### config.mk
export PLATFORM = ihp-sg13g2
export DESIGN_NAME = dmem_access_unit
export DESIGN_NICKNAME = d
export VERILOG_FILES = /design/src/rtl/mips_mem_pkg.sv /design/src/rtl/dmem_access_unit_load_align.sv /design/src/rtl/dmem_access_unit.sv
export SDC_FILE = /design/constraint.sdc
export NUM_CORES = 1
export LEC_CHECK = 0
export BUFFER_PORTS_ARGS = -buffer_cell sg13g2_buf_4
export CELL_PAD_IN_SITES_DETAIL_PLACEMENT = 0
export CELL_PAD_IN_SITES_GLOBAL_PLACEMENT = 1
export CORE_UTILIZATION = 37
export DETAILED_ROUTE_END_ITERATION = 6
export PLACE_DENSITY_LB_ADDON = 0.05
export SYNTH_ARGS = -nofsm -noshare
export SYNTH_HDL_FRONTEND = slang
export SYNTH_SLANG_ARGS = --single-unit
### constraint.sdc
create_clock -name Clock -period 1.3 [get_ports Clock]
set_input_delay 0.26 -clock Clock [delete_from_list [all_inputs] [get_ports Clock]]
set_output_delay 0.26 -clock Clock [all_outputs]
set_load 0.05 [all_outputs]
### src/rtl/mips_mem_pkg.sv
// Shared types for the MEM-stage data-memory path.
// State, access-size and byte-enable encodings.
package mips_mem_pkg;

  typedef enum logic {
    IDLE,
    REQ
  } state_t;

  typedef enum logic [1:0] {
    SZ_B,
    SZ_BU,
    SZ_H,
    SZ_W
  } size_t;

  localparam logic [3:0] BE_BYTE = 4'b0001;
  localparam logic [3:0] BE_HALF = 4'b0011;
  localparam logic [3:0] BE_WORD = 4'b1111;

endpackage

### src/rtl/dmem_access_unit_load_align.sv
// Load lane extractor with sign/zero extension.
// Purely combinational; reusable for line-fill paths.
module load_align
  import mips_mem_pkg::*;
(
  input  logic [31:0] i_rdata,
  input  logic [1:0]  i_off,
  input  size_t       i_size,
  output logic [31:0] o_data
);

  logic [7:0]  w_b;
  logic [15:0] w_h;

  // pick the addressed byte and halfword lanes
  always_comb begin
    w_b = i_rdata[7:0];
    unique case (i_off)
      2'd0: w_b = i_rdata[7:0];
      2'd1: w_b = i_rdata[15:8];
      2'd2: w_b = i_rdata[23:16];
      2'd3: w_b = i_rdata[31:24];
    endcase
    w_h = i_off[1] ? i_rdata[31:16]
                   : i_rdata[15:0];
  end

  // extend the selected lane to 32 bits
  always_comb begin
    o_data = i_rdata;
    unique case (i_size)
      SZ_B:  o_data = {{24{w_b[7]}}, w_b};
      SZ_BU: o_data = {24'b0, w_b};
      SZ_H:  o_data = {{16{w_h[15]}}, w_h};
      SZ_W:  o_data = i_rdata;
    endcase
  end

endmodule

### src/rtl/dmem_access_unit.sv
// MEM-stage data-memory access unit.
// Req/ack bus master, lane steering, WB register.
module dmem_access_unit
  import mips_mem_pkg::*;
#(
  parameter int DATA_W = 32,
  parameter int ADDR_W = 32
) (
  input  logic              Clock,
  input  logic              Reset_,
  input  logic              Byte,
  input  logic              ByteU,
  input  logic              HalfWord,
  input  logic              Word,
  input  logic              StoreByte,
  input  logic              StoreHalfWord,
  input  logic              StoreWord,
  input  logic              MemRead,
  input  logic              MemWrite,
  input  logic              MemtoReg,
  input  logic              RegWrite,
  input  logic [ADDR_W-1:0] Addr,
  input  logic [DATA_W-1:0] StoreData,
  output logic              Stall,
  output logic              dmem_req,
  output logic              dmem_we,
  output logic [ADDR_W-1:0] dmem_addr,
  output logic [3:0]        dmem_be,
  output logic [DATA_W-1:0] dmem_wdata,
  input  logic [DATA_W-1:0] dmem_rdata,
  input  logic              dmem_ack,
  output logic [DATA_W-1:0] LoadData_reg,
  output logic [DATA_W-1:0] AluResult_reg,
  output logic              MemtoReg_reg,
  output logic              RegWrite_reg,
  output logic              MisalignErr_reg
);

  state_t r_state;
  state_t w_next;

  size_t w_ld_sz;
  size_t w_st_sz;
  size_t w_sz;

  logic              w_valid;
  logic              w_mis;
  logic              w_start;
  logic              w_ack;
  logic [3:0]        w_be;
  logic [DATA_W-1:0] w_wdata;
  logic [DATA_W-1:0] w_ld;

  // resolve load/store size with fixed precedence
  always_comb begin
    w_ld_sz = SZ_BU;
    if (Word)          w_ld_sz = SZ_W;
    else if (HalfWord) w_ld_sz = SZ_H;
    else if (Byte)     w_ld_sz = SZ_B;
    w_st_sz = SZ_B;
    if (StoreWord)          w_st_sz = SZ_W;
    else if (StoreHalfWord) w_st_sz = SZ_H;
    w_sz = MemWrite ? w_st_sz : w_ld_sz;
  end

  assign w_valid = MemRead ^ MemWrite;
  assign w_mis   = w_valid
                 & (((w_sz == SZ_H) & Addr[0])
                 | ((w_sz == SZ_W) & (Addr[1:0] != 2'b00)));
  assign w_start = w_valid & ~w_mis;
  assign w_ack   = (r_state == REQ) & dmem_ack;

  assign Stall = ((r_state == IDLE) & w_start)
               | ((r_state == REQ) & ~dmem_ack);

  // byte enables and lane-replicated store data
  always_comb begin
    w_be    = BE_BYTE << Addr[1:0];
    w_wdata = {4{StoreData[7:0]}};
    unique case (w_sz)
      SZ_W:    w_be = BE_WORD;
      SZ_H:    w_be = BE_HALF << {Addr[1], 1'b0};
      default: w_be = BE_BYTE << Addr[1:0];
    endcase
    unique case (w_st_sz)
      SZ_W:    w_wdata = StoreData;
      SZ_H:    w_wdata = {2{StoreData[15:0]}};
      default: w_wdata = {4{StoreData[7:0]}};
    endcase
  end

  load_align u_load_align (
    .i_rdata (dmem_rdata),
    .i_off   (Addr[1:0]),
    .i_size  (w_ld_sz),
    .o_data  (w_ld)
  );

  // FSM state register
  always_ff @(posedge Clock or negedge Reset_) begin
    if (!Reset_) r_state <= IDLE;
    else         r_state <= w_next;
  end

  // FSM next state
  always_comb begin
    w_next = r_state;
    unique case (r_state)
      IDLE: if (w_start)  w_next = REQ;
      REQ:  if (dmem_ack) w_next = IDLE;
      default: w_next = IDLE;
    endcase
  end

  // bus outputs: load on launch, hold until ack
  always_ff @(posedge Clock or negedge Reset_) begin
    if (!Reset_) begin
      dmem_req   <= 1'b0;
      dmem_we    <= 1'b0;
      dmem_addr  <= '0;
      dmem_be    <= 4'b0000;
      dmem_wdata <= '0;
    end else if ((r_state == IDLE) && w_start) begin
      dmem_req   <= 1'b1;
      dmem_we    <= MemWrite;
      dmem_addr  <= {Addr[ADDR_W-1:2], 2'b00};
      dmem_be    <= w_be;
      dmem_wdata <= w_wdata;
    end else if (w_ack) begin
      dmem_req   <= 1'b0;
    end
  end

  // MEM/WB register; bubble while stalled
  always_ff @(posedge Clock or negedge Reset_) begin
    if (!Reset_) begin
      LoadData_reg    <= '0;
      AluResult_reg   <= '0;
      MemtoReg_reg    <= 1'b0;
      RegWrite_reg    <= 1'b0;
      MisalignErr_reg <= 1'b0;
    end else if (!Stall) begin
      LoadData_reg    <= (w_ack & ~dmem_we) ? w_ld : '0;
      AluResult_reg   <= DATA_W'(Addr);
      MemtoReg_reg    <= MemtoReg;
      RegWrite_reg    <= RegWrite & ~w_mis;
      MisalignErr_reg <= w_mis;
    end else begin
      MemtoReg_reg    <= 1'b0;
      RegWrite_reg    <= 1'b0;
      MisalignErr_reg <= 1'b0;
    end
  end

endmodule

==> metrics.csv, run 1 <==
stage;metric;value;unit
drt;First-pass DRT Iterations;4;
clock_network;CTS tree;built;
die;Top-Level Pins;248;
sta;RSZ-0062 raised after global routing;true;
final_layout;final core area utilization;56.7;%
final_layout;ratio of cells with drive above 1 in the final layout;36.4;%
setup_path;cell mode on critical path;buf_8;
drt;initial DRC count;256;
setup_path;cells along the critical path;buf_8, or2_1, a221oi_1, o21ai_1, a21oi_2, buf_8, inv_8, buf_16;
clock_network;CTS Sinks;136;
setup_path;CP endpoint kind;output pin;
power;Pwr Density;1000;nW/um^2
power;Leak;1000;nW
final_layout;ANT cells;0;
place;# port buffers;243;
setup_path;reg2reg setup slack;0.14;ns
synthesis;Avg Cell Area, Syn;21.3;um^2
setup_path;Setup crit end;Stall;
setup_path;Reg2Reg Depth;6;
drt;DR vias/cell;5.73;
clock_network;CTS Hold Bufs;0;
die;site row count;46;
drt;Metal2 layer wirelength in the final routing;15.4;mm
setup_path;Reg2Reg Capture Point;AluResult_reg[12];
synthesis;Syn Inst Count;546;
drt;Routed Metal4 length;558;um
global_route;global route overflow;0;
drt;antenna viol nets, final;0;
sta;Final Hold Fails;0;
global_route;largest net degree at the start of global routing;17;
setup_path;CP startpoint;HalfWord;
drt;via count;5290;
die;Initial Util;37.8;%
setup_path;CP Max Fanout;5;
place;gpl congestion;0.571;
die;Well Taps;0;
power;Worst VDD drop;8740;uV
global_route;overall routing resource usage;8.92;%
sta;final setup fails;0;
final_layout;nets;1027;
clock_network;CTS Root Cell;buf_8;
synthesis;Synth Cell Area;11600;um^2
sta;Worst Skew;0.00671;ns
synthesis;yosys warns;1;
drt;DRC violation count after routing;0;
flow_run;max_cap viols;0;
clock_network;Clock Path Buffers;3;
global_route;first-pass GRT wire length;44.8;mm
setup_path;Buf/Inv on CP;4;
clock_network;Inserted Clock Buffers;49;
sta;max-fanout violation count;1;
worst_hold_path;Hold WC Path Type;in -> reg;
clock_network;clk slew on worst S/H paths;0.02;ns
setup_path;Critical Path Max Stage Delay;0.17;ns
place;HPWL Detailed;24.2;mm
drt;WL final;29.9;mm
setup_path;Stages on worst setup path;8;
run_status;outcome;complete, but fails checks;
power;total power;17.4;mW
global_route;initial antenna violation count;0;
synthesis;sequential element share of the synthesized area;57.3;%
clock_network;latest clock arrival within the worst-skew pair;0.37;ns
drt;Routed WL per cell;32.3;um
setup_path;CP max stage cell;a221oi_1;
setup_path;CP Class;in -> out;
sta;Max Fclk;0.790;GHz
setup_path;Critical Path RT;1.04;ns
synthesis;post-synth cell types;29;
clock_network;htree depth;5;
die;Die H;212;um
global_route;vias in the first global route;5999;
sta;minimum clock period;1.27;ns
sta;period utilisation layout;97.4;%
drt;DR WL Metal3;13.8;mm
die;Core ar.;30700;um^2
die;die area;45000;um^2
run_status;violated checks;fanout limit;
sta;slew at the pin with the worst max-slew slack;0.270;ns
sta;max_slew headroom;89.2;%
setup_path;CP top delay family;compound AO/OA/AOI/OAI gates;
setup_path;r2r startpoint;r_state;
synthesis;Seq cells post-synth;136;
setup_path;arrival time at the worst endpoint;1.01;ns
setup_path;CP Launch Type;input pin;
final_layout;Area Growth Syn to Fin;49.8;%
sta;Slew Limit Fails;0;
die;die width;212;um
==> cell families after synthesis <==
group	synth area share, %
flip-flops	57.3
other	0.0625
buffers and inverters	5.64
multiplexers	18.0
AO/OA/AOI/OAI	9.01
AND/OR/NAND/NOR	9.87
XOR/XNOR	0.125
==> area by class of cell <==
type | instances | area, um^2
Fill cell | 1599 | 13300
Sequential cell | 136 | 6660
Timing Repair Buffer | 363 | 4780
Multi-Input combinational cell | 350 | 4310
Clock buffer | 49 | 1500
Inverter | 15 | 94.3
Clock inverter | 8 | 43.5
Tie cell | 2 | 14.5
==> repair_timing <==
item,in CTS,in global routing
setup buffers,4,0
endpoints found under the setup margin,2,12
pin swaps,3,2
gates resized for setup,6,2
==> per-layer routing <==
layer | track usage, % | share of wire [%]
Metal4 | 0.266 | 1.9
Metal2 | 21.4 | 52
Metal3 | 14.7 | 46
Metal5 | 0 | 0.023
==> layout by cell type, fill, tap and decap left out, types with 2 or more instances in the layout <==
cell | Yosys | layout
a21o_1 | 20 | 20
tielo | 1 | 2
buf_1 | 21 | 84
buf_8 | 8 | 48
and2_1 | 5 | 5
a22oi_1 | 9 | 9
mux2_1 | 115 | 115
dfrbpq_1 | 136 | 135
buf_2 | 9 | 15
a21oi_1 | 25 | 25
nor2b_1 | 36 | 35
inv_1 | 14 | 22
a221oi_1 | 5 | 5
buf_4 | 4 | 247
nor2_1 | 17 | 17
or2_1 | 4 | 4
nand2b_1 | 3 | 3
nand3_1 | 37 | 37
o21ai_1 | 42 | 42
buf_16 | 2 | 18
nor4_1 | 3 | 2
nor3_1 | 4 | 4
nand2_1 | 20 | 20
==> worst min-delay path by stage <==
stage / cells past startpoint / slack [ns] / end / from
floorplan: 1 / 0.35 / MemtoReg_reg / MemtoReg
global placement: 2 / 0.28 / LoadData_reg[29] / LoadData_reg[29]
detailed placement: 2 / 0.28 / LoadData_reg[20] / LoadData_reg[20]
CTS: 2 / 0.02 / MemtoReg_reg / MemtoReg
global route: 2 / 0.02 / MemtoReg_reg / MemtoReg
finish: 2 / 0.04 / MemtoReg_reg / MemtoReg
==> stage by stage <==
step / setup TNS (ns) / setup slack (ns) / instance area (um^2) / hold slack (ns) / instances
2_1_floorplan: -1.86 / -0.0685 / 11800 / 0.347 / 547
3_3_place_gp: -8.07 / -0.228 / 15800 / 0.282 / 861
3_5_place_dp: -7.58 / -0.211 / 15800 / 0.284 / 862
4_1_cts: 0 / 0.00301 / 17400 / 0.0246 / 923
5_1_grt: -0.0478 / -0.0478 / 17400 / 0.0167 / 923
6_report: 0 / 0.0344 / 17400 / 0.0400 / 923
==> Yosys cell counts (all sizes together) <==
library cell,n,area (um^2)
a21o,20,254
a21oi,26,241
a221oi,5,72.6
a22oi,9,97.6
and2,5,45.4
buf,44,572
dfrbpq,136,6660
inv,15,83.5
mux2,115,2090
nand2,21,156
nand2b,3,27.2
nand3,37,336
nor2,18,134
nor2b,36,327
nor3,5,52.6
nor4,3,32.7
o21ai,42,381
or2,4,36.3
tielo,1,7.26
xnor2,1,14.5
==> worst register-to-register path, stage delays in order (launching register included) <==
cell and delay [ns]:
dfrbpq_2 0.22, nor2b_2 0.11, a21oi_2 0.07, buf_8 0.09, buf_1 0.18, buf_4 0.19, mux2_1 0.18
==> power by group <==
group          total (mW)  switching, mW  internal, mW
clock                5.20           1.54          3.66
combinational        4.76           2.72          2.04
sequential           7.44          0.404          7.03
total                17.4           4.66          12.7
(Power assumes the default switching activity.)
==> run 2, diff against run 1 <==
--- a/config.mk
+++ b/config.mk
@@ -6,10 +6,10 @@
 export NUM_CORES = 1
 export LEC_CHECK = 0
 export BUFFER_PORTS_ARGS = -buffer_cell sg13g2_buf_4
-export CELL_PAD_IN_SITES_DETAIL_PLACEMENT = 0
-export CELL_PAD_IN_SITES_GLOBAL_PLACEMENT = 1
-export CORE_UTILIZATION = 37
+export CORE_MARGIN = 22
+export CORE_UTILIZATION = 40
 export DETAILED_ROUTE_END_ITERATION = 6
+export GPL_TIMING_DRIVEN = 0
 export PLACE_DENSITY_LB_ADDON = 0.05
 export SYNTH_ARGS = -nofsm -noshare
 export SYNTH_HDL_FRONTEND = slang
==> metrics.csv, run 2 (synthesis results as in run 1) <==
stage;metric;value;unit;change
place;gpl congestion;0.579;;+1.4%
worst_hold_path;Hold WC Path Type;in -> reg;;
place;HPWL Detailed;25.8;mm;+6.7%
drt;initial DRC count;254;;-0.78%
die;Core ar.;28300;um^2;-8.0%
clock_network;CTS tree;built;;
final_layout;ANT cells;0;;unchanged
sta;max-fanout violation count;1;;unchanged
global_route;Metal3 usage;15.4;%;+0.77 points
drt;via count;5528;;+4.5%
die;Initial Util;41.1;%;+3.3 points
setup_path;cells along the critical path;buf_8, buf_8, buf_16, nor3_2, a21oi_2, o21ai_1, buf_4, a21oi_2, inv_2, buf_8, buf_16;;
sta;RSZ-0062 raised after global routing;true;;
sta;Worst Skew;0.00600;ns;-0.000713 ns
setup_path;CP Class;in -> out;;
global_route;vias in the first global route;6109;;+1.8%
die;site row count;44;;-4.3%
final_layout;non-filler instance count after layout;939;;+1.7%
drt;WL final;32.5;mm;+8.7%
die;Die H;214;um;+1.0%
setup_path;CP Launch Type;input pin;;
global_route;global routing Metal4 resource utilization;0.420;%;+0.15 points
final_layout;ratio of cells with drive above 1 in the final layout;37.2;%;+0.76 points
place;DP Cell Count;843;;-2.2%
clock_network;CTS Sinks;136;;unchanged
die;Top-Level Pins;248;;unchanged
global_route;GRT Max-Usage Layer;Metal2;;
sta;slew at the pin with the worst max-slew slack;0.256;ns;-0.0140 ns
global_route;overall routing resource usage;9.50;%;+0.59 points
sta;hold slack;0.0472;ns;+0.00725 ns
setup_path;CP Max Fanout;8;;+3
final_layout;nets;1043;;+1.6%
global_route;largest net degree at the start of global routing;17;;unchanged
drt;antenna viol nets, final;0;;unchanged
final_layout;commonest non-fill, non-tap cell in the layout;buf_4;;
power;Pwr Density;984;nW/um^2;-1.6%
sta;Slew Limit Fails;0;;unchanged
global_route;first-pass GRT wire length;47.7;mm;+6.5%
drt;Routed WL per cell;34.6;um;+6.9%
sta;max_slew headroom;89.8;%;+0.56 points
final_layout;Area Growth Syn to Fin;54.5;%;
sta;Max Fclk;0.744;GHz;-5.8%
place;Setup WS pre-CTS;-1.10;ns;-0.885 ns
power;Worst VDD drop;16300;uV;+87%
clock_network;clk slew on worst S/H paths;0.02;ns;about the same
setup_path;cell mode on critical path;buf_8;;
clock_network;htree depth;5;;unchanged
global_route;grt Metal2 use;23.1;%;+1.6 points
drt;First-pass DRT Iterations;4;;unchanged
clock_network;CTS Root Cell;buf_8;;
setup_path;Critical Path RT;1.04;ns;about the same
global_route;global route overflow;0;;unchanged
power;Leak;837;nW;-17%
drt;DR vias/cell;5.89;;+2.7%
final_layout;commonest cells after routing, fill and taps aside;239 x buf_4, 135 x dfrbpq_1, 115 x mux2_1, 92 x buf_1, 50 x buf_8;;
run_status;violated checks;fanout limit, setup timing;;
sta;fin worst setup slack;-0.0442;ns;-0.0785 ns
global_route;initial antenna violation count;0;;unchanged
setup_path;CP max stage cell;nor3_2;;
setup_path;arrival time at the worst endpoint;1.08;ns;+0.07 ns
setup_path;CP endpoint kind;output pin;;
place;# port buffers;238;;-2.1%
die;die area;46000;um^2;+2.1%
flow_run;max_cap viols;0;;unchanged
clock_network;latest clock arrival within the worst-skew pair;0.37;ns;about the same
drt;DRC violation count after routing;0;;unchanged
run_status;outcome;complete, but fails checks;;
clock_network;Inserted Clock Buffers;49;;unchanged
sta;minimum clock period;1.34;ns;+0.0785 ns
sta;Final Hold Fails;0;;unchanged
setup_path;Critical Path Max Stage Delay;0.12;ns;-0.05 ns
die;Well Taps;0;;unchanged
sta;final setup fails;1;;+1
clock_network;Clock Path Buffers;3;;unchanged
die;die width;214;um;+1.0%
clock_network;CTS Hold Bufs;0;;unchanged
sta;period utilisation layout;103;%;+6.0 points
run 2: path summary, 6_finish.rpt:
path / depth (start not counted) / startpoint / slack (ns) / endpoint
max in group asynchronous: 5 / Reset_ / 0.29 / LoadData_reg[26]
min in group asynchronous: 3 / Reset_ / 0.41 / LoadData_reg[9]
hold reg to reg: 2 / LoadData_reg[20] / 0.29 / LoadData_reg[20]
setup / recovery: 11 / Word / -0.04 / Stall
hold / removal: 2 / MemtoReg / 0.05 / MemtoReg_reg
setup reg to reg: 8 / r_state / 0.08 / LoadData_reg[28]
run 2: per-stage QoR:
stage | total power, mW | utilization [%] | TNS (ns) | area (um^2)
after floorplan | 10.3 | - | -1.86 | 11800
after global placement | 12.2 | 53.9 | -28.35 | 15200
after detailed placement | 12.3 | 55.4 | -102.96 | 15600
after CTS | 17.7 | 63.3 | -0.248 | 17900
after global routing | 18.3 | 63.5 | -0.147 | 18000
final | 17.7 | 63.5 | -0.0442 | 18000
run 2: critical path, delay by kind of cell:
kind                   cells  cell delay [ns]
AO/OA/AOI/OAI              3             0.18
buffers and inverters      7             0.52
AND/OR/NAND/NOR            1             0.12
run 2: per-layer routing:
layer   wire [um]  share of wire, %
Metal2      16700                51
Metal3      14900                46
Metal4        934               2.9
Metal5          0                 0
run 2: area by class of cell:
type	instances	area (um^2)
plain buffers	42	737
clock buffers	49	1500
clock inverters	8	43.5
fillers	1348	10300
inverters	15	87.1
multi-input cells	350	4310
flip-flops and latches	136	6660
tie cells	2	14.5
repair buffers	337	4590
run 2: repair_timing:
| item | in CTS | in global routing |
|---|---|---|
| setup buffers | 48 | 10 |
| resized for setup | 59 | 18 |
| pin swaps | 5 | 7 |
| endpoints found under the setup margin | 121 | 98 |
run 2: power breakdown:
group	switching (mW)	total [mW]	internal, mW
clock network	1.55	5.21	3.66
logic	2.82	5.02	2.21
registers	0.398	7.43	7.03
==> run 3, diff against run 2 <==
--- a/config.mk
+++ b/config.mk
@@ -5,6 +5,7 @@
 export SDC_FILE = /design/constraint.sdc
 export NUM_CORES = 1
 export LEC_CHECK = 0
+export ABC_AREA = 1
 export BUFFER_PORTS_ARGS = -buffer_cell sg13g2_buf_4
 export CORE_MARGIN = 22
 export CORE_UTILIZATION = 40
==> metrics.csv, run 3 <==
stage;metric;value;unit;change
run_status;outcome;complete, but fails checks;;
run_status;violated checks;fanout limit;;
setup_path;r2r startpoint;r_state;;
clock_network;CTS Root Cell;buf_8;;
global_route;global route overflow;0;;unchanged
synthesis;Synth Cell Area;11800;um^2;+1.2%
die;Core ar.;29100;um^2;+3.1%
synthesis;Area contributors post-synth;dfrbpq_1 57%, nand2_1 18%, o21ai_1 5.9%, nand3_1 4.7%, inv_1 2.5%;;
sta;Post-Route Setup TNS;0;ns;+0.0442 ns
synthesis;post-synth top area share;56.7;%;-0.68 points
place;DP Cell Count;1067;;+27%
place;gpl congestion;0.570;;-1.6%
setup_path;CP Class;in -> out;;
sta;final setup fails;0;;-1
synthesis;main flop type after synthesis;dfrbpq_1;;
synthesis;Avg Cell Area, Syn;15.5;um^2;-27%
synthesis;Seq cells post-synth;136;;unchanged
setup_path;CP endpoint kind;output pin;;
die;Initial Util;40.3;%;-0.77 points
setup_path;cells along the critical path;buf_8, buf_8, nor2_2, nand2_2, nand2_2, nor2_2, nand2_2, nand2_2, nand2_2, buf_8, buf_16;;
sta;Max Fclk;0.796;GHz;+7.0%
power;sequential share of power;41.8;%;-0.3 points
clock_network;CTS Hold Bufs;0;;unchanged
synthesis;Simple-Gate Fraction of Synth Area;26.7;%;+17 points
final_layout;ratio of cells with drive above 1 in the final layout;31.0;%;-6.1 points
sta;period utilisation layout;96.7;%;-6.7 points
setup_path;CP Launch Type;input pin;;
place;HPWL Detailed;28.3;mm;+9.5%
power;Comb power frac;29.6;%;+1.2 points
sta;slew at the pin with the worst max-slew slack;0.288;ns;+0.0321 ns
setup_path;CP max stage cell;nand2_2;;
die;Well Taps;0;;unchanged
sta;Slew Limit Fails;0;;unchanged
die;Top-Level Pins;248;;unchanged
power;switch share;29.9;%;+2.9 points
setup_path;Critical Path Max Stage Delay;0.11;ns;about the same
setup_path;Buf/Inv on CP;4;;-3
synthesis;Compound-Gate Fraction of Synth Area;9.04;%;+0.032 points
drt;antenna viol nets, final;0;;unchanged
final_layout;final core area utilization;60.6;%;-2.9 points
die;die width;215;um;+0.48%
place;# port buffers;241;;+1.3%
clock_network;Inserted Clock Buffers;49;;unchanged
power;sw power;5.51;mW;+16%
final_layout;commonest cells after routing, fill and taps aside;285 x nand2_1, 243 x buf_4, 136 x dfrbpq_1, 94 x buf_1, 77 x o21ai_1;;
final_layout;commonest non-fill, non-tap cell in the layout;nand2_1;;
die;die area;46400;um^2;+0.95%
final_layout;non-filler instance count after layout;1147;;+22%
setup_path;arrival time at the worst endpoint;1.00;ns;-0.08 ns
synthesis;Syn Inst Count;759;;+39%
drt;via count;6255;;+13%
synthesis;sequential element share of the synthesized area;56.7;%;-0.68 points
clock_network;latest clock arrival within the worst-skew pair;0.37;ns;about the same
setup_path;cell mode on critical path;nand2_2;;
sta;Worst Skew;0.00778;ns;+0.00178 ns
synthesis;mux contribution to synthesized area;0;%;-18 points
global_route;vias in the first global route;6763;;+11%
final_layout;ANT cells;0;;unchanged
power;Pwr Density;1040;nW/um^2;+6.1%
power;clock power share;28.5;%;-1.0 points
drt;DR vias/cell;5.45;;-7.4%
synthesis;post-synth cell types;25;;-14%
worst_hold_path;HP Start;MemtoReg;;
setup_path;CP top delay family;simple AND/OR/NAND/NOR gates;;
synthesis;yosys warns;1;;unchanged
synthesis;Synth area leader;dfrbpq_1;;
clock_network;Clock Path Buffers;3;;unchanged
clock_network;CTS Sinks;136;;unchanged
drt;DRC violation count after routing;0;;unchanged
die;site row count;45;;+2.3%
setup_path;CP startpoint;StoreWord;;
global_route;largest net degree at the start of global routing;17;;unchanged
setup_path;Critical Path RT;1.04;ns;about the same
sta;minimum clock period;1.26;ns;-0.0876 ns
power;Int Pwr;12.9;mW;+0.21%
clock_network;htree depth;5;;unchanged
synthesis;main combinational cell family by area after synthesis;simple AND/OR/NAND/NOR gates;;
sta;Final Hold Fails;0;;unchanged
sta;max_slew headroom;88.5;%;-1.3 points
flow_run;max_cap viols;0;;unchanged
global_route;initial antenna violation count;0;;unchanged
die;Die H;215;um;+0.48%
synthesis;xor/xnor share of the synthesized area;0.123;%;-0.0015 points
clock_network;CTS tree;built;;
sta;RSZ-0062 raised after global routing;true;;
drt;First-pass DRT Iterations;4;;unchanged
synthesis;most numerous cell in the Yosys netlist;nand2_1;;
sta;max-fanout violation count;1;;unchanged
power;Worst VDD drop;20600;uV;+27%
synthesis;top post-synthesis cells by count;290 x nand2_1, 136 x dfrbpq_1, 77 x o21ai_1, 61 x nand3_1, 53 x inv_1;;
global_route;overall routing resource usage;10.2;%;+0.67 points
final_layout;nets;1251;;+20%
drt;Routed WL per cell;30.8;um;-11%
clock_network;clk slew on worst S/H paths;0.03;ns;about the same
global_route;first-pass GRT wire length;50.8;mm;+6.6%
worst_hold_path;Hold WC Path Type;in -> reg;;
setup_path;CP Max Fanout;8;;unchanged
drt;initial DRC count;217;;-15%
power;Leak;872;nW;+4.2%
final_layout;Area Growth Syn to Fin;50.2;%;
drt;WL final;35.3;mm;+8.8%
power;total power;18.4;mW;+4.4%
## run 3: cell type report
type | instances | area [um^2]
sequential | 136 | 6660
multi-input combinational | 518 | 4250
clock inverter | 8 | 43.5
timing repair buffer | 332 | 4310
buffer | 47 | 568
clock buffer | 49 | 1500
tie | 2 | 14.5
fill | 1564 | 11500
inverter | 55 | 308
## run 3: metal layers
metal / GRT usage, % / wire [um] / vias to the layer above
Metal5: 0 / 0 / -
Metal4: 0.175 / 443 / 0
Metal3: 17.3 / 16800 / 66
Metal1: - / - / 3313
Metal2: 23.9 / 18100 / 2876
## run 3: kinds of logic after synthesis
family | count (synthesis)
compound gates | 111
xor+xnor | 1
buf+inv | 104
flops | 136
other cells | 1
simple gates | 406
## run 3: what timing repair did
action                     4_1_cts  5_1_grt
pin swaps                        7       10
resized for setup               23       17
hold endpoints to repair         0        0
setup buffers                    9       17
setup endpoints to repair      102       90
## run 3: metrics by stage
step / setup slack [ns] / instance area (um^2) / hold WS, ns
CTS: -0.0207 / 17500 / 0.0240
global route: -0.0291 / 17700 / 0.0110
detailed placement: -0.795 / 15700 / 0.281
floorplan: 0.0927 / 11800 / 0.343
finish: 0.0434 / 17700 / 0.0407
global placement: -0.248 / 15300 / 0.278
## run 3: power groups by stage
| stage | combinational [mW] | sequential [mW] | clock [mW] |
|---|---|---|---|
| after CTS | 5.49 | 7.72 | 5.29 |
| final | 5.47 | 7.71 | 5.26 |
| after detailed placement | 5.41 | 7.74 | 0 |
| after floorplan | 1.07 | 9.63 | 0 |
| after global routing | 5.79 | 7.80 | 5.51 |
| after global placement | 5.27 | 7.73 | 0 |
## run 3: final timing paths
path | slack, ns | cells past startpoint | endpoint
hold / removal | 0.04 | 2 | MemtoReg_reg
min in group asynchronous | 0.46 | 3 | dmem_wdata[4]
max in group asynchronous | 0.10 | 5 | dmem_wdata[17]
setup / recovery | 0.04 | 11 | Stall
setup reg to reg | 0.12 | 10 | AluResult_reg[18]
hold reg to reg | 0.29 | 2 | AluResult_reg[7]
